==> src/rtl/halloween_prog_encoder.sv <==
// Packs legal (category, item) opcodes four to a 16-bit program word and offers it by valid/ready.
// Define HALLOWEEN_PROG_STATS_EN to add the words_sent / rejects saturating counters.
module halloween_prog_encoder #(
    parameter logic [3:0] PAD_OP  = 4'b0011,
    parameter int         TIMEOUT = 16,
    parameter int         TO_W    = 8
) (
    input  logic        clk,
    input  logic        rst,
    input  logic        req_valid,
    output logic        req_ready,
    input  logic [1:0]  req_cat,
    input  logic [1:0]  req_sel,
    input  logic        flush,
    output logic        prog_valid,
    input  logic        prog_ready,
    output logic [15:0] prog_data,
    output logic        err
`ifdef HALLOWEEN_PROG_STATS_EN
    ,
    output logic [7:0]  words_sent,
    output logic [7:0]  rejects
`endif
);

    typedef enum logic {S_FILL, S_SEND} state_t;

    localparam logic            TO_EN   = (TIMEOUT != 0);
    localparam logic [TO_W-1:0] TO_LAST = TO_W'((TIMEOUT == 0) ? 0 : TIMEOUT - 1);

    state_t          r_state;
    logic [2:0]      r_cnt;
    logic            r_err;
    logic [TO_W-1:0] r_timer;

    logic [3:0] w_opcode;
    logic       w_legal;
    logic       w_hs;
    logic       w_write;
    logic [2:0] w_cnt_post;
    logic       w_idle;
    logic       w_timeout;
    logic       w_go_send;
    logic       w_prog_hs;

    assign w_opcode   = {req_cat, req_sel};
    assign w_legal    = (req_sel != 2'b11) && !((req_cat == 2'b00) && req_sel[1]);
    assign w_hs       = (r_state == S_FILL) && req_valid;
    assign w_write    = w_hs && w_legal;
    assign w_cnt_post = r_cnt + 3'(w_write);
    assign w_idle     = (r_state == S_FILL) && (r_cnt != 3'd0) && !w_hs;
    // The cycle the timer would reach TIMEOUT is itself the flush cycle.
    assign w_timeout  = TO_EN && w_idle && (r_timer == TO_LAST);
    assign w_go_send  = (r_state == S_FILL) &&
                        ((w_cnt_post == 3'd4) || ((flush || w_timeout) && (w_cnt_post != 3'd0)));
    assign w_prog_hs  = (r_state == S_SEND) && prog_ready;

    always_ff @(posedge clk or posedge rst) begin
        if (rst) begin
            r_state <= S_FILL;
            r_cnt   <= 3'd0;
            r_err   <= 1'b0;
            r_timer <= '0;
        end else begin
            r_err <= w_hs && !w_legal;
            case (r_state)
                S_FILL: begin
                    if (w_write)
                        r_cnt <= w_cnt_post;
                    if (w_go_send)
                        r_state <= S_SEND;
                    if (!TO_EN || !w_idle || w_go_send)
                        r_timer <= '0;
                    else
                        r_timer <= r_timer + 1'b1;
                end
                S_SEND: begin
                    r_timer <= '0;
                    if (prog_ready) begin
                        r_state <= S_FILL;
                        r_cnt   <= 3'd0;
                    end
                end
                default: r_state <= S_FILL;
            endcase
        end
    end

    genvar gi;
    generate
        for (gi = 0; gi < 4; gi++) begin : g_slot
            logic [3:0] r_slot;
            always_ff @(posedge clk or posedge rst) begin
                if (rst)
                    r_slot <= PAD_OP;
                else if (w_prog_hs)
                    r_slot <= PAD_OP;
                else if (w_write && (r_cnt == 3'(gi)))
                    r_slot <= w_opcode;
            end
            assign prog_data[gi*4 +: 4] = r_slot;
        end
    endgenerate

    assign req_ready  = (r_state == S_FILL);
    assign prog_valid = (r_state == S_SEND);
    assign err        = r_err;

`ifdef HALLOWEEN_PROG_STATS_EN
    logic [7:0] r_words_sent;
    logic [7:0] r_rejects;

    always_ff @(posedge clk or posedge rst) begin
        if (rst) begin
            r_words_sent <= 8'd0;
            r_rejects    <= 8'd0;
        end else begin
            if (w_prog_hs && (r_words_sent != 8'hFF))
                r_words_sent <= r_words_sent + 8'd1;
            if (w_hs && !w_legal && (r_rejects != 8'hFF))
                r_rejects <= r_rejects + 8'd1;
        end
    end

    assign words_sent = r_words_sent;
    assign rejects    = r_rejects;
`endif

endmodule

==> config.mk <==
export PLATFORM = asap7
export DESIGN_NAME = halloween_prog_encoder
export DESIGN_NICKNAME = d
export VERILOG_FILES = /design/src/rtl/halloween_prog_encoder.sv
export SDC_FILE = /design/constraint.sdc
export NUM_CORES = 1
export LEC_CHECK = 0
export BUFFER_PORTS_ARGS = -buffer_cell BUFx2_ASAP7_75t_R
export CELL_PAD_IN_SITES_DETAIL_PLACEMENT = 1
export CELL_PAD_IN_SITES_GLOBAL_PLACEMENT = 1
export CORE_UTILIZATION = 41
export CORNER = TC
export CTS_CLUSTER_DIAMETER = 5
export DETAILED_ROUTE_END_ITERATION = 10
export HOLD_SLACK_MARGIN = 6.0
export PLACE_DENSITY_LB_ADDON = 0.1
export REMOVE_ABC_BUFFERS = 1
export SLEW_MARGIN = 20
export SYNTH_ARGS = -nofsm -noshare
export SYNTH_HDL_FRONTEND = slang
export SYNTH_SLANG_ARGS = --single-unit
==> constraint.sdc <==
# times in ps, capacitances in fF
create_clock -name clk -period 270 [get_ports clk]
set_input_delay 27 -clock clk [delete_from_list [all_inputs] [get_ports clk]]
set_output_delay 27 -clock clk [all_outputs]
set_load 2 [all_outputs]
==> asap7_excerpts/config.mk <==
# Excerpt of asap7/config.mk
# A value set with ?= is a default, which the design's own settings replace.
export DONT_USE_CELLS          = *x1p*_ASAP7* *xp*_ASAP7*
export DONT_USE_CELLS          += SDF* ICG*
export IO_PLACER_H             ?= M4
export IO_PLACER_V             ?= M5
export MIN_ROUTING_LAYER       ?= M2
export MIN_CLK_ROUTING_LAYER   ?= M4
export MAX_ROUTING_LAYER       ?= M7
==> asap7_excerpts/tech.lef <==
# Excerpt of asap7/lef/asap7_tech_1x_201209.lef
LAYER M1
  TYPE ROUTING ;
  DIRECTION VERTICAL ;
  PITCH 0.036 ;
  WIDTH 0.018 ;
END M1
LAYER M2
  TYPE ROUTING ;
  DIRECTION HORIZONTAL ;
  WIDTH 0.018 ;
  PITCH 0.045 0.036 ;
END M2
LAYER M3
  TYPE ROUTING ;
  DIRECTION VERTICAL ;
  PITCH 0.036 ;
  WIDTH 0.018 ;
END M3
LAYER M4
  TYPE ROUTING ;
  DIRECTION HORIZONTAL ;
  PITCH 0.048 ;
  WIDTH 0.024 ;
END M4
LAYER M5
  TYPE ROUTING ;
  DIRECTION VERTICAL ;
  PITCH 0.048 ;
  WIDTH 0.024 ;
END M5
LAYER M6
  TYPE ROUTING ;
  DIRECTION HORIZONTAL ;
  PITCH 0.064 ;
  WIDTH 0.032 ;
END M6
LAYER M7
  TYPE ROUTING ;
  DIRECTION VERTICAL ;
  PITCH 0.064 ;
  WIDTH 0.032 ;
  TYPE ROUTING ;
  DIRECTION VERTICAL ;
END M7
# Excerpt of asap7/lef/asap7sc7p5t_28_R_1x_220121a.lef
SITE asap7sc7p5t
  CLASS CORE ;
  SIZE 0.054 BY 0.270 ;
END asap7sc7p5t
==> asap7_excerpts/setRC.tcl <==
# Excerpt of asap7/setRC.tcl
# kohm/um and fF/um, for estimates until the routed wires are extracted.
set_layer_rc -layer M2 -resistance 4.62311E-02 -capacitance 1.84542E-01
set_layer_rc -layer M3 -resistance 3.63251E-02 -capacitance 1.53955E-01
set_layer_rc -layer M4 -resistance 2.03083E-02 -capacitance 1.89434E-01
set_layer_rc -layer M5 -resistance 1.93005E-02 -capacitance 1.71593E-01
set_layer_rc -layer M6 -resistance 1.18619E-02 -capacitance 1.76146E-01
set_layer_rc -layer M7 -resistance 1.25311E-02 -capacitance 1.47030E-01
set_wire_rc -signal -resistance 3.23151E-02 -capacitance 1.73323E-01
set_wire_rc -clock -resistance 5.13971E-02 -capacitance 1.44549E-01
==> asap7_excerpts/cells.lib <==
/* An excerpt, not the whole library; the values are those that the flow read. Cells: for some kinds
   of gate, the type with the most instances after synthesis. Some cells of the worst setup path
   after layout are included. Delay tables are given for some arcs of that path. Where several
   tables fit an arc's edges, the slowest sets its delay; tables that set no delay on this path are
   left out. All files have the units and conditions of the first. Everything else is left out. */
/* asap7/lib/NLDM/asap7sc7p5t_AO_RVT_TT_nldm_211120.lib.gz */
library (asap7sc7p5t_AO_RVT_TT_nldm_211120) {
  delay_model : table_lookup;
  capacitive_load_unit (1,ff);
  leakage_power_unit : "1pW";
  time_unit : "1ps";
  voltage_unit : "1V";
  input_threshold_pct_fall : 50;
  input_threshold_pct_rise : 50;
  nom_temperature : 25;
  nom_voltage : 0.7;
  output_threshold_pct_fall : 50;
  output_threshold_pct_rise : 50;
  slew_lower_threshold_pct_fall : 10;
  slew_lower_threshold_pct_rise : 10;
  slew_upper_threshold_pct_fall : 90;
  slew_upper_threshold_pct_rise : 90;
  operating_conditions (PVT_0P7V_25C) {
    process : 1;
    temperature : 25;
    voltage : 0.7;
  }
  lu_table_template (delay_template_7x7_x1) {
    variable_1 : input_net_transition;
    variable_2 : total_output_net_capacitance;
  }
  cell (AO211x2_ASAP7_75t_R) {
    area : 0.23328;
    pin (Y) {
      direction : output;
      function : "(A1 * A2) + (B) + (C)";
      timing () {
        related_pin : "C";
        timing_sense : positive_unate;
        timing_type : combinational;
        when : "(A1 * !A2 * !B)";
        cell_fall (delay_template_7x7_x1) {
          index_1 ("5, 10, 20, 40, 80, 160, 320");
          index_2 ("1.44, 2.88, 5.76, 11.52, 23.04, 46.08, 92.16");
          values ( \
            "22.6603, 26.131, 31.8664, 41.9471, 60.9759, 98.5076, 173.382", \
            "23.9031, 27.3672, 33.1034, 43.1881, 62.2196, 99.7522, 174.632", \
            "26.8414, 30.2974, 36.0272, 46.1284, 65.1685, 102.706, 177.586", \
            "32.0079, 35.5241, 41.3551, 51.4676, 70.5101, 108.064, 182.942", \
            "38.9008, 42.4693, 48.4103, 58.7387, 78.0809, 115.652, 190.515", \
            "47.9247, 51.7267, 57.8666, 68.2158, 87.5332, 125.424, 200.509", \
            "58.5354, 62.8666, 69.3987, 80.0241, 99.1772, 136.903, 212.167" \
          );
        }
      }
    }
    pin (A1) {
      direction : input;
      capacitance : 0.904652;
    }
    pin (A2) {
      direction : input;
      capacitance : 0.85239;
    }
    pin (B) {
      direction : input;
      capacitance : 0.820134;
    }
    pin (C) {
      direction : input;
      capacitance : 0.859869;
    }
  }
}
/* asap7/lib/NLDM/asap7sc7p5t_INVBUF_RVT_TT_nldm_220122.lib.gz */
library (asap7sc7p5t_INVBUF_RVT_TT_nldm_211120) {
  cell (INVx1_ASAP7_75t_R) {
    area : 0.04374;
    leakage_power () {
      value : 51.1588;
    }
    pin (Y) {
      direction : output;
      function : "!A";
    }
    pin (A) {
      direction : input;
      capacitance : 0.619928;
    }
  }
}
/* asap7/lib/NLDM/asap7sc7p5t_OA_RVT_TT_nldm_211120.lib.gz */
library (asap7sc7p5t_OA_RVT_TT_nldm_211120) {
  cell (OA211x2_ASAP7_75t_R) {
    area : 0.11664;
    leakage_power () {
      value : 158.446;
    }
    pin (Y) {
      direction : output;
      function : "(A1 * B * C) + (A2 * B * C)";
    }
    pin (A1) {
      direction : input;
      capacitance : 0.488092;
    }
    pin (A2) {
      direction : input;
      capacitance : 0.516908;
    }
    pin (B) {
      direction : input;
      capacitance : 0.393812;
    }
    pin (C) {
      direction : input;
      capacitance : 0.404454;
    }
  }
}
/* asap7/lib/NLDM/asap7sc7p5t_SEQ_RVT_TT_nldm_220123.lib */
library (asap7sc7p5t_SEQ_RVT_TT_nldm_220123) {
  cell (DFFASRHQNx1_ASAP7_75t_R) {
    area : 0.37908;
    leakage_power () {
      value : 288.555;
    }
    pin (QN) {
      direction : output;
      function : "IQN";
    }
    pin (CLK) {
      direction : input;
      capacitance : 0.462899;
    }
    pin (D) {
      direction : input;
      capacitance : 0.561679;
    }
    pin (RESETN) {
      direction : input;
      capacitance : 0.73979;
    }
    pin (SETN) {
      direction : input;
      capacitance : 1.07945;
    }
    ff (IQN,IQNN) {
      clear : "!SETN";
      clocked_on : "CLK";
      next_state : "!D";
      preset : "!RESETN";
    }
  }
}
/* asap7/lib/NLDM/asap7sc7p5t_SIMPLE_RVT_TT_nldm_211120.lib.gz */
library (asap7sc7p5t_SIMPLE_RVT_TT_nldm_211120) {
  lu_table_template (delay_template_7x7_x1) {
    variable_1 : input_net_transition;
    variable_2 : total_output_net_capacitance;
  }
  cell (AND3x1_ASAP7_75t_R) {
    area : 0.08748;
    leakage_power () {
      value : 100.76;
    }
    pin (Y) {
      direction : output;
      function : "(A * B * C)";
    }
    pin (A) {
      direction : input;
      capacitance : 0.589755;
    }
    pin (B) {
      direction : input;
      capacitance : 0.553015;
    }
    pin (C) {
      direction : input;
      capacitance : 0.55229;
    }
  }
  cell (NAND2x1_ASAP7_75t_R) {
    area : 0.08748;
    leakage_power () {
      value : 91.2355;
    }
    pin (Y) {
      direction : output;
      function : "(!A) + (!B)";
      timing () {
        related_pin : "A";
        timing_sense : negative_unate;
        timing_type : combinational;
        cell_fall (delay_template_7x7_x1) {
          index_1 ("5, 10, 20, 40, 80, 160, 320");
          index_2 ("0.72, 1.44, 2.88, 5.76, 11.52, 23.04, 46.08");
          values ( \
            "7.47976, 9.5856, 13.7298, 21.9732, 38.4309, 71.3278, 137.124", \
            "8.81233, 10.9406, 15.108, 23.3538, 39.8414, 72.7334, 138.525", \
            "10.6367, 13.1409, 17.5877, 25.8649, 42.3261, 75.2554, 141.041", \
            "13.2224, 16.3091, 21.5071, 30.6774, 47.2905, 80.2345, 145.816", \
            "16.2852, 20.5129, 27.1652, 38.1793, 56.6533, 89.7456, 155.222", \
            "19.0939, 25.0875, 34.4201, 48.9438, 71.4605, 108.493, 174.931", \
            "19.7212, 28.5903, 42.0332, 62.3251, 92.2146, 137.981, 212.166" \
          );
        }
      }
    }
    pin (A) {
      direction : input;
      capacitance : 0.990183;
    }
    pin (B) {
      direction : input;
      capacitance : 0.990331;
    }
  }
}
* Cells and area after synthesis, for the excerpt's cell types
** Cells by type
- DFFASRHQNx1 :: count 29, area 10.993 µm²
- INVx1 :: count 25, area 1.094 µm²
- OA211x2 :: count 15, area 1.750 µm²
- NAND2x1 :: count 15, area 1.312 µm²
- AND3x1 :: count 10, area 0.875 µm²
- AO211x2 :: count 1, area 0.233 µm²
- types not in the excerpt (23) :: count 57, area 6.255 µm²
- all cells :: count 152, area 22.512 µm²

* Slew, load and delay along the final worst setup path
Loads are pin plus wire capacitance. Wire resistance can move a delay away from a plain table lookup.
** Start of the path
- Kind :: flip-flop to flip-flop
- Launch clock arrival :: 50.5 ps
** Arcs
- DFFASRHQNx1 :: arc CLK to QN, edge in and out rise to rise, input wire delay 0.0 ps, slew at the input 29.9 ps, load capacitance 1.92 fF, cell delay 67.1 ps, arrival at the output 117.6 ps
- NAND2x1 :: arc A to Y, edge in and out rise to fall, input wire delay 0.2 ps, slew at the input 31.2 ps, load capacitance 2.07 fF, cell delay 16.9 ps, arrival at the output 134.8 ps
- AO211x2 :: arc C to Y, edge in and out fall to fall, input wire delay 0.2 ps, slew at the input 19.1 ps, load capacitance 3.40 fF, cell delay 30.9 ps, arrival at the output 165.8 ps
- BUFx3 :: arc A to Y, edge in and out fall to fall, input wire delay 0.4 ps, slew at the input 17.9 ps, load capacitance 3.08 fF, cell delay 23.6 ps, arrival at the output 189.9 ps
- OR4x1 :: arc D to Y, edge in and out fall to fall, input wire delay 0.2 ps, slew at the input 11.9 ps, load capacitance 4.82 fF, cell delay 55.8 ps, arrival at the output 245.9 ps
- AND2x2 :: arc B to Y, edge in and out fall to fall, input wire delay 0.3 ps, slew at the input 43.8 ps, load capacitance 0.55 fF, cell delay 29.7 ps, arrival at the output 275.9 ps
- AO221x1 :: arc C to Y, edge in and out fall to fall, input wire delay 0.0 ps, slew at the input 8.2 ps, load capacitance 0.92 fF, cell delay 31.1 ps, arrival at the output 307.0 ps
** At the end point
- Arrival time :: 307.1 ps
- Required time :: 315.3 ps
- Setup slack :: 8.2 ps

==> results.toml <==
[critical_path]
worstSetupPathType = "reg -> reg"
critPathLaunchType = "flop"
critPathArrivalTime_ps = 307
cp.required_ps = 315
crit_path_max_fanout = 6
cp-end-kind = "flop"

[finish]
insertedDiodeCount = 0
area_delta_synth_final_pct = 28.8
mostFrequentLayoutCell = "BUFx2"
drive_above_1_share_pct = 39.8
layout_common_cells = "BUFx2 (36), DFFASRHQNx1 (29), TIEHIx1 (29)"
layout.cells.non_filler = 280
nets = 234

[sta]
worst_pin_slew_ps = 154
min_period_ps = 262
finalSetupTns_ps = 0
hold_viol_final = 0
finalWorstSetupSlack_ps = 8.17
fmaxAchievable_ghz = 3.82
rsz0062_at_grt = "no"
fin_crit_sh_pct = 97.0
report.final.slew_viol_count = 0
fin_skew_ps = 4.86
hold_slack_ps = 6.03
setup_viol = 0
relSlewSlack_pct = 51.7

[placement]
dp_hpwl_um = 386
placedCellCount = 269
port_buffers = 27
gp_congestion = 0.558
place_worst_setup_slack_ps = 11.3

[routing]
drtAntennaViolNets = 0
dr_wl_m3_um = 267
wl_m2_um = 180
drt_pass1_iterations = 2
dr_total_vias = 1682
drt-initial-drc-count = 16
wl_per_cell_um = 1.78
dr.max_layer_used = "M5"
drc = 0
vias_per_cell = 6.01
totalWireLength_um = 499
dr_wl_m4_um = 31

[clocking]
cts_sinks = 29
cts_tree = "done"
numCtsBuffers = 5
h-tree-depth = 2
clockBufferDepth = 2
root_buffer = "BUFx2"
insertion_delay_ps = 51
clk_pin_slew_ps = 30

[power_and_ir_drop]
sequentialPowerShare_pct = 32.1
power_frac_clock_pct = 17.6
switchingPower_w = 0.000216
total_power_w = 0.000558
p_int_w = 0.000343
power_density_nw_per_um2 = 19300
p_comb_share_pct = 50.3
cellLeakagePower_nw = 21.3
ir_drop_v = 0.00297
switching_share_pct = 38.6

[run_status]
status = "finished, final reports clean"

[floorplan]
die-area_um2 = 88.5
start_util_pct = 42.0
die_h_um = 9.41
die_w_um = 9.41
row_count = 27
pin_count = 28
core_um2 = 53.5

[logic_synthesis]
synth-seq-cells = 29
ys.flop_type = "DFFASRHQNx1"
syn_avg_cell_area_um2 = 0.148
syn_area_um2 = 22.5
async_reset_ff_share_pct = 100
yosysUniqueCellTypes = 29
netlist_instances = 152
ys_seq_area_share_pct = 48.8
synth_warnings = 1

[job]
max-cap-violations = 0

[global_route]
grt_overflow_total = 0
grt_pass1_vias = 1811
grt_pass1_wl_um = 825
grt_usage_pct = 7.51
grt_max_degree = 16

[min_path]
hp-class = "in -> async"
-- power by group through the flow --
| stage | Clock, W | Combinational, W | Sequential, W |
|---|---|---|---|
| 6_report | 0.0000983 | 0.000281 | 0.000179 |
| 3_5_place_dp | 0 | 0.000279 | 0.000183 |
| 2_1_floorplan | 0 | 0.000177 | 0.000191 |
| 4_1_cts | 0.0000995 | 0.000282 | 0.000180 |
| 5_1_grt | 0.000102 | 0.000294 | 0.000182 |
| 3_3_place_gp | 0 | 0.000276 | 0.000182 |
-- cells by family after synthesis --
group                  after synthesis  synth area share [%]
flip-flops                          29                  48.8
XOR/XNOR                             4                  2.85
AO/OA/AOI/OAI                       36                  19.7
other                                1                 0.194
buffers and inverters               32                  7.84
AND/OR/NAND/NOR                     50                  20.6
-- what timing repair did --
| action | in CTS | in global routing |
|---|---|---|
| resized for setup | 0 | 1 |
| setup buffers | 0 | 0 |
| hold endpoints to repair | 5 | 0 |
| hold buffers | 3 | 0 |
| endpoints found under the setup margin | 0 | 5 |
-- worst paths after layout --
path / slack (ps) / cells past startpoint / endpoint / startpoint
setup / recovery: 8 / 6 / g_slot[3].r_slot[1] / prog_valid
hold / removal: 6 / 2 / err / rst
setup reg to reg: 8 / 6 / g_slot[3].r_slot[1] / prog_valid
hold reg to reg: 75 / 2 / g_slot[0].r_slot[0] / g_slot[0].r_slot[0]
max in group asynchronous: 176 / 3 / g_slot[0].r_slot[3] / rst
min in group clk: 10 / 3 / prog_valid / prog_ready
-- stage by stage --
step                util, %  area (µm²)
floorplan                 -        23.1
global placement       52.2        27.9
detailed placement     52.2        27.9
CTS                    54.1        29.0
global route           54.2        29.0
finish                 54.2        29.0
-- worst max-delay path: stages (launching register included) --
cell and delay, ps:
DFFASRHQNx1 67, NAND2x1 17, AO211x2 31, BUFx3 24
OR4x1 56, AND2x2 30, AO221x1 31
-- synth_stat cells (2+ instances only) --
library cell / instances / area [µm²]
OR3x1: 5 / 0.437
AO21x1: 5 / 0.437
NOR2x1: 2 / 0.175
BUFx6f: 2 / 0.292
AND2x2: 7 / 0.612
OA21x2: 2 / 0.204
AO221x1: 6 / 0.875
OR2x2: 3 / 0.262
OR4x1: 3 / 0.306
OA211x2: 15 / 1.75
DFFASRHQNx1: 29 / 11.0
AND3x1: 10 / 0.875
OAI21x1: 3 / 0.350
BUFx2: 4 / 0.292
INVx1: 25 / 1.09
NAND2x1: 15 / 1.31
XOR2x2: 4 / 0.642
-- sequential cells by signal (all words and copies together), names as in the netlist --
name,cells
g_slot.r_slot,16
r_timer,8
r_cnt,3
err,1
prog_valid,1
-- cell type report --
cell class,count,area (µm²)
tie,29,1.27
multi-input combinational,90,9.72
inverter,25,1.09
clock buffer,8,0.846
fill,395,24.5
timing repair buffer,45,3.50
tap,54,1.57
sequential,29,11.0
-- routing by layer --
| metal | vias up | track usage (%) |
|---|---|---|
| M7 | - | 0 |
| M6 | 0 | 0 |
| M5 | 0 | 3.07 |
| M4 | 24 | 2.75 |
| M3 | 73 | 16.6 |
| M2 | 952 | 13.9 |
| M1 | 633 | - |
No activity file was read; power rests on OpenSTA's default activity.
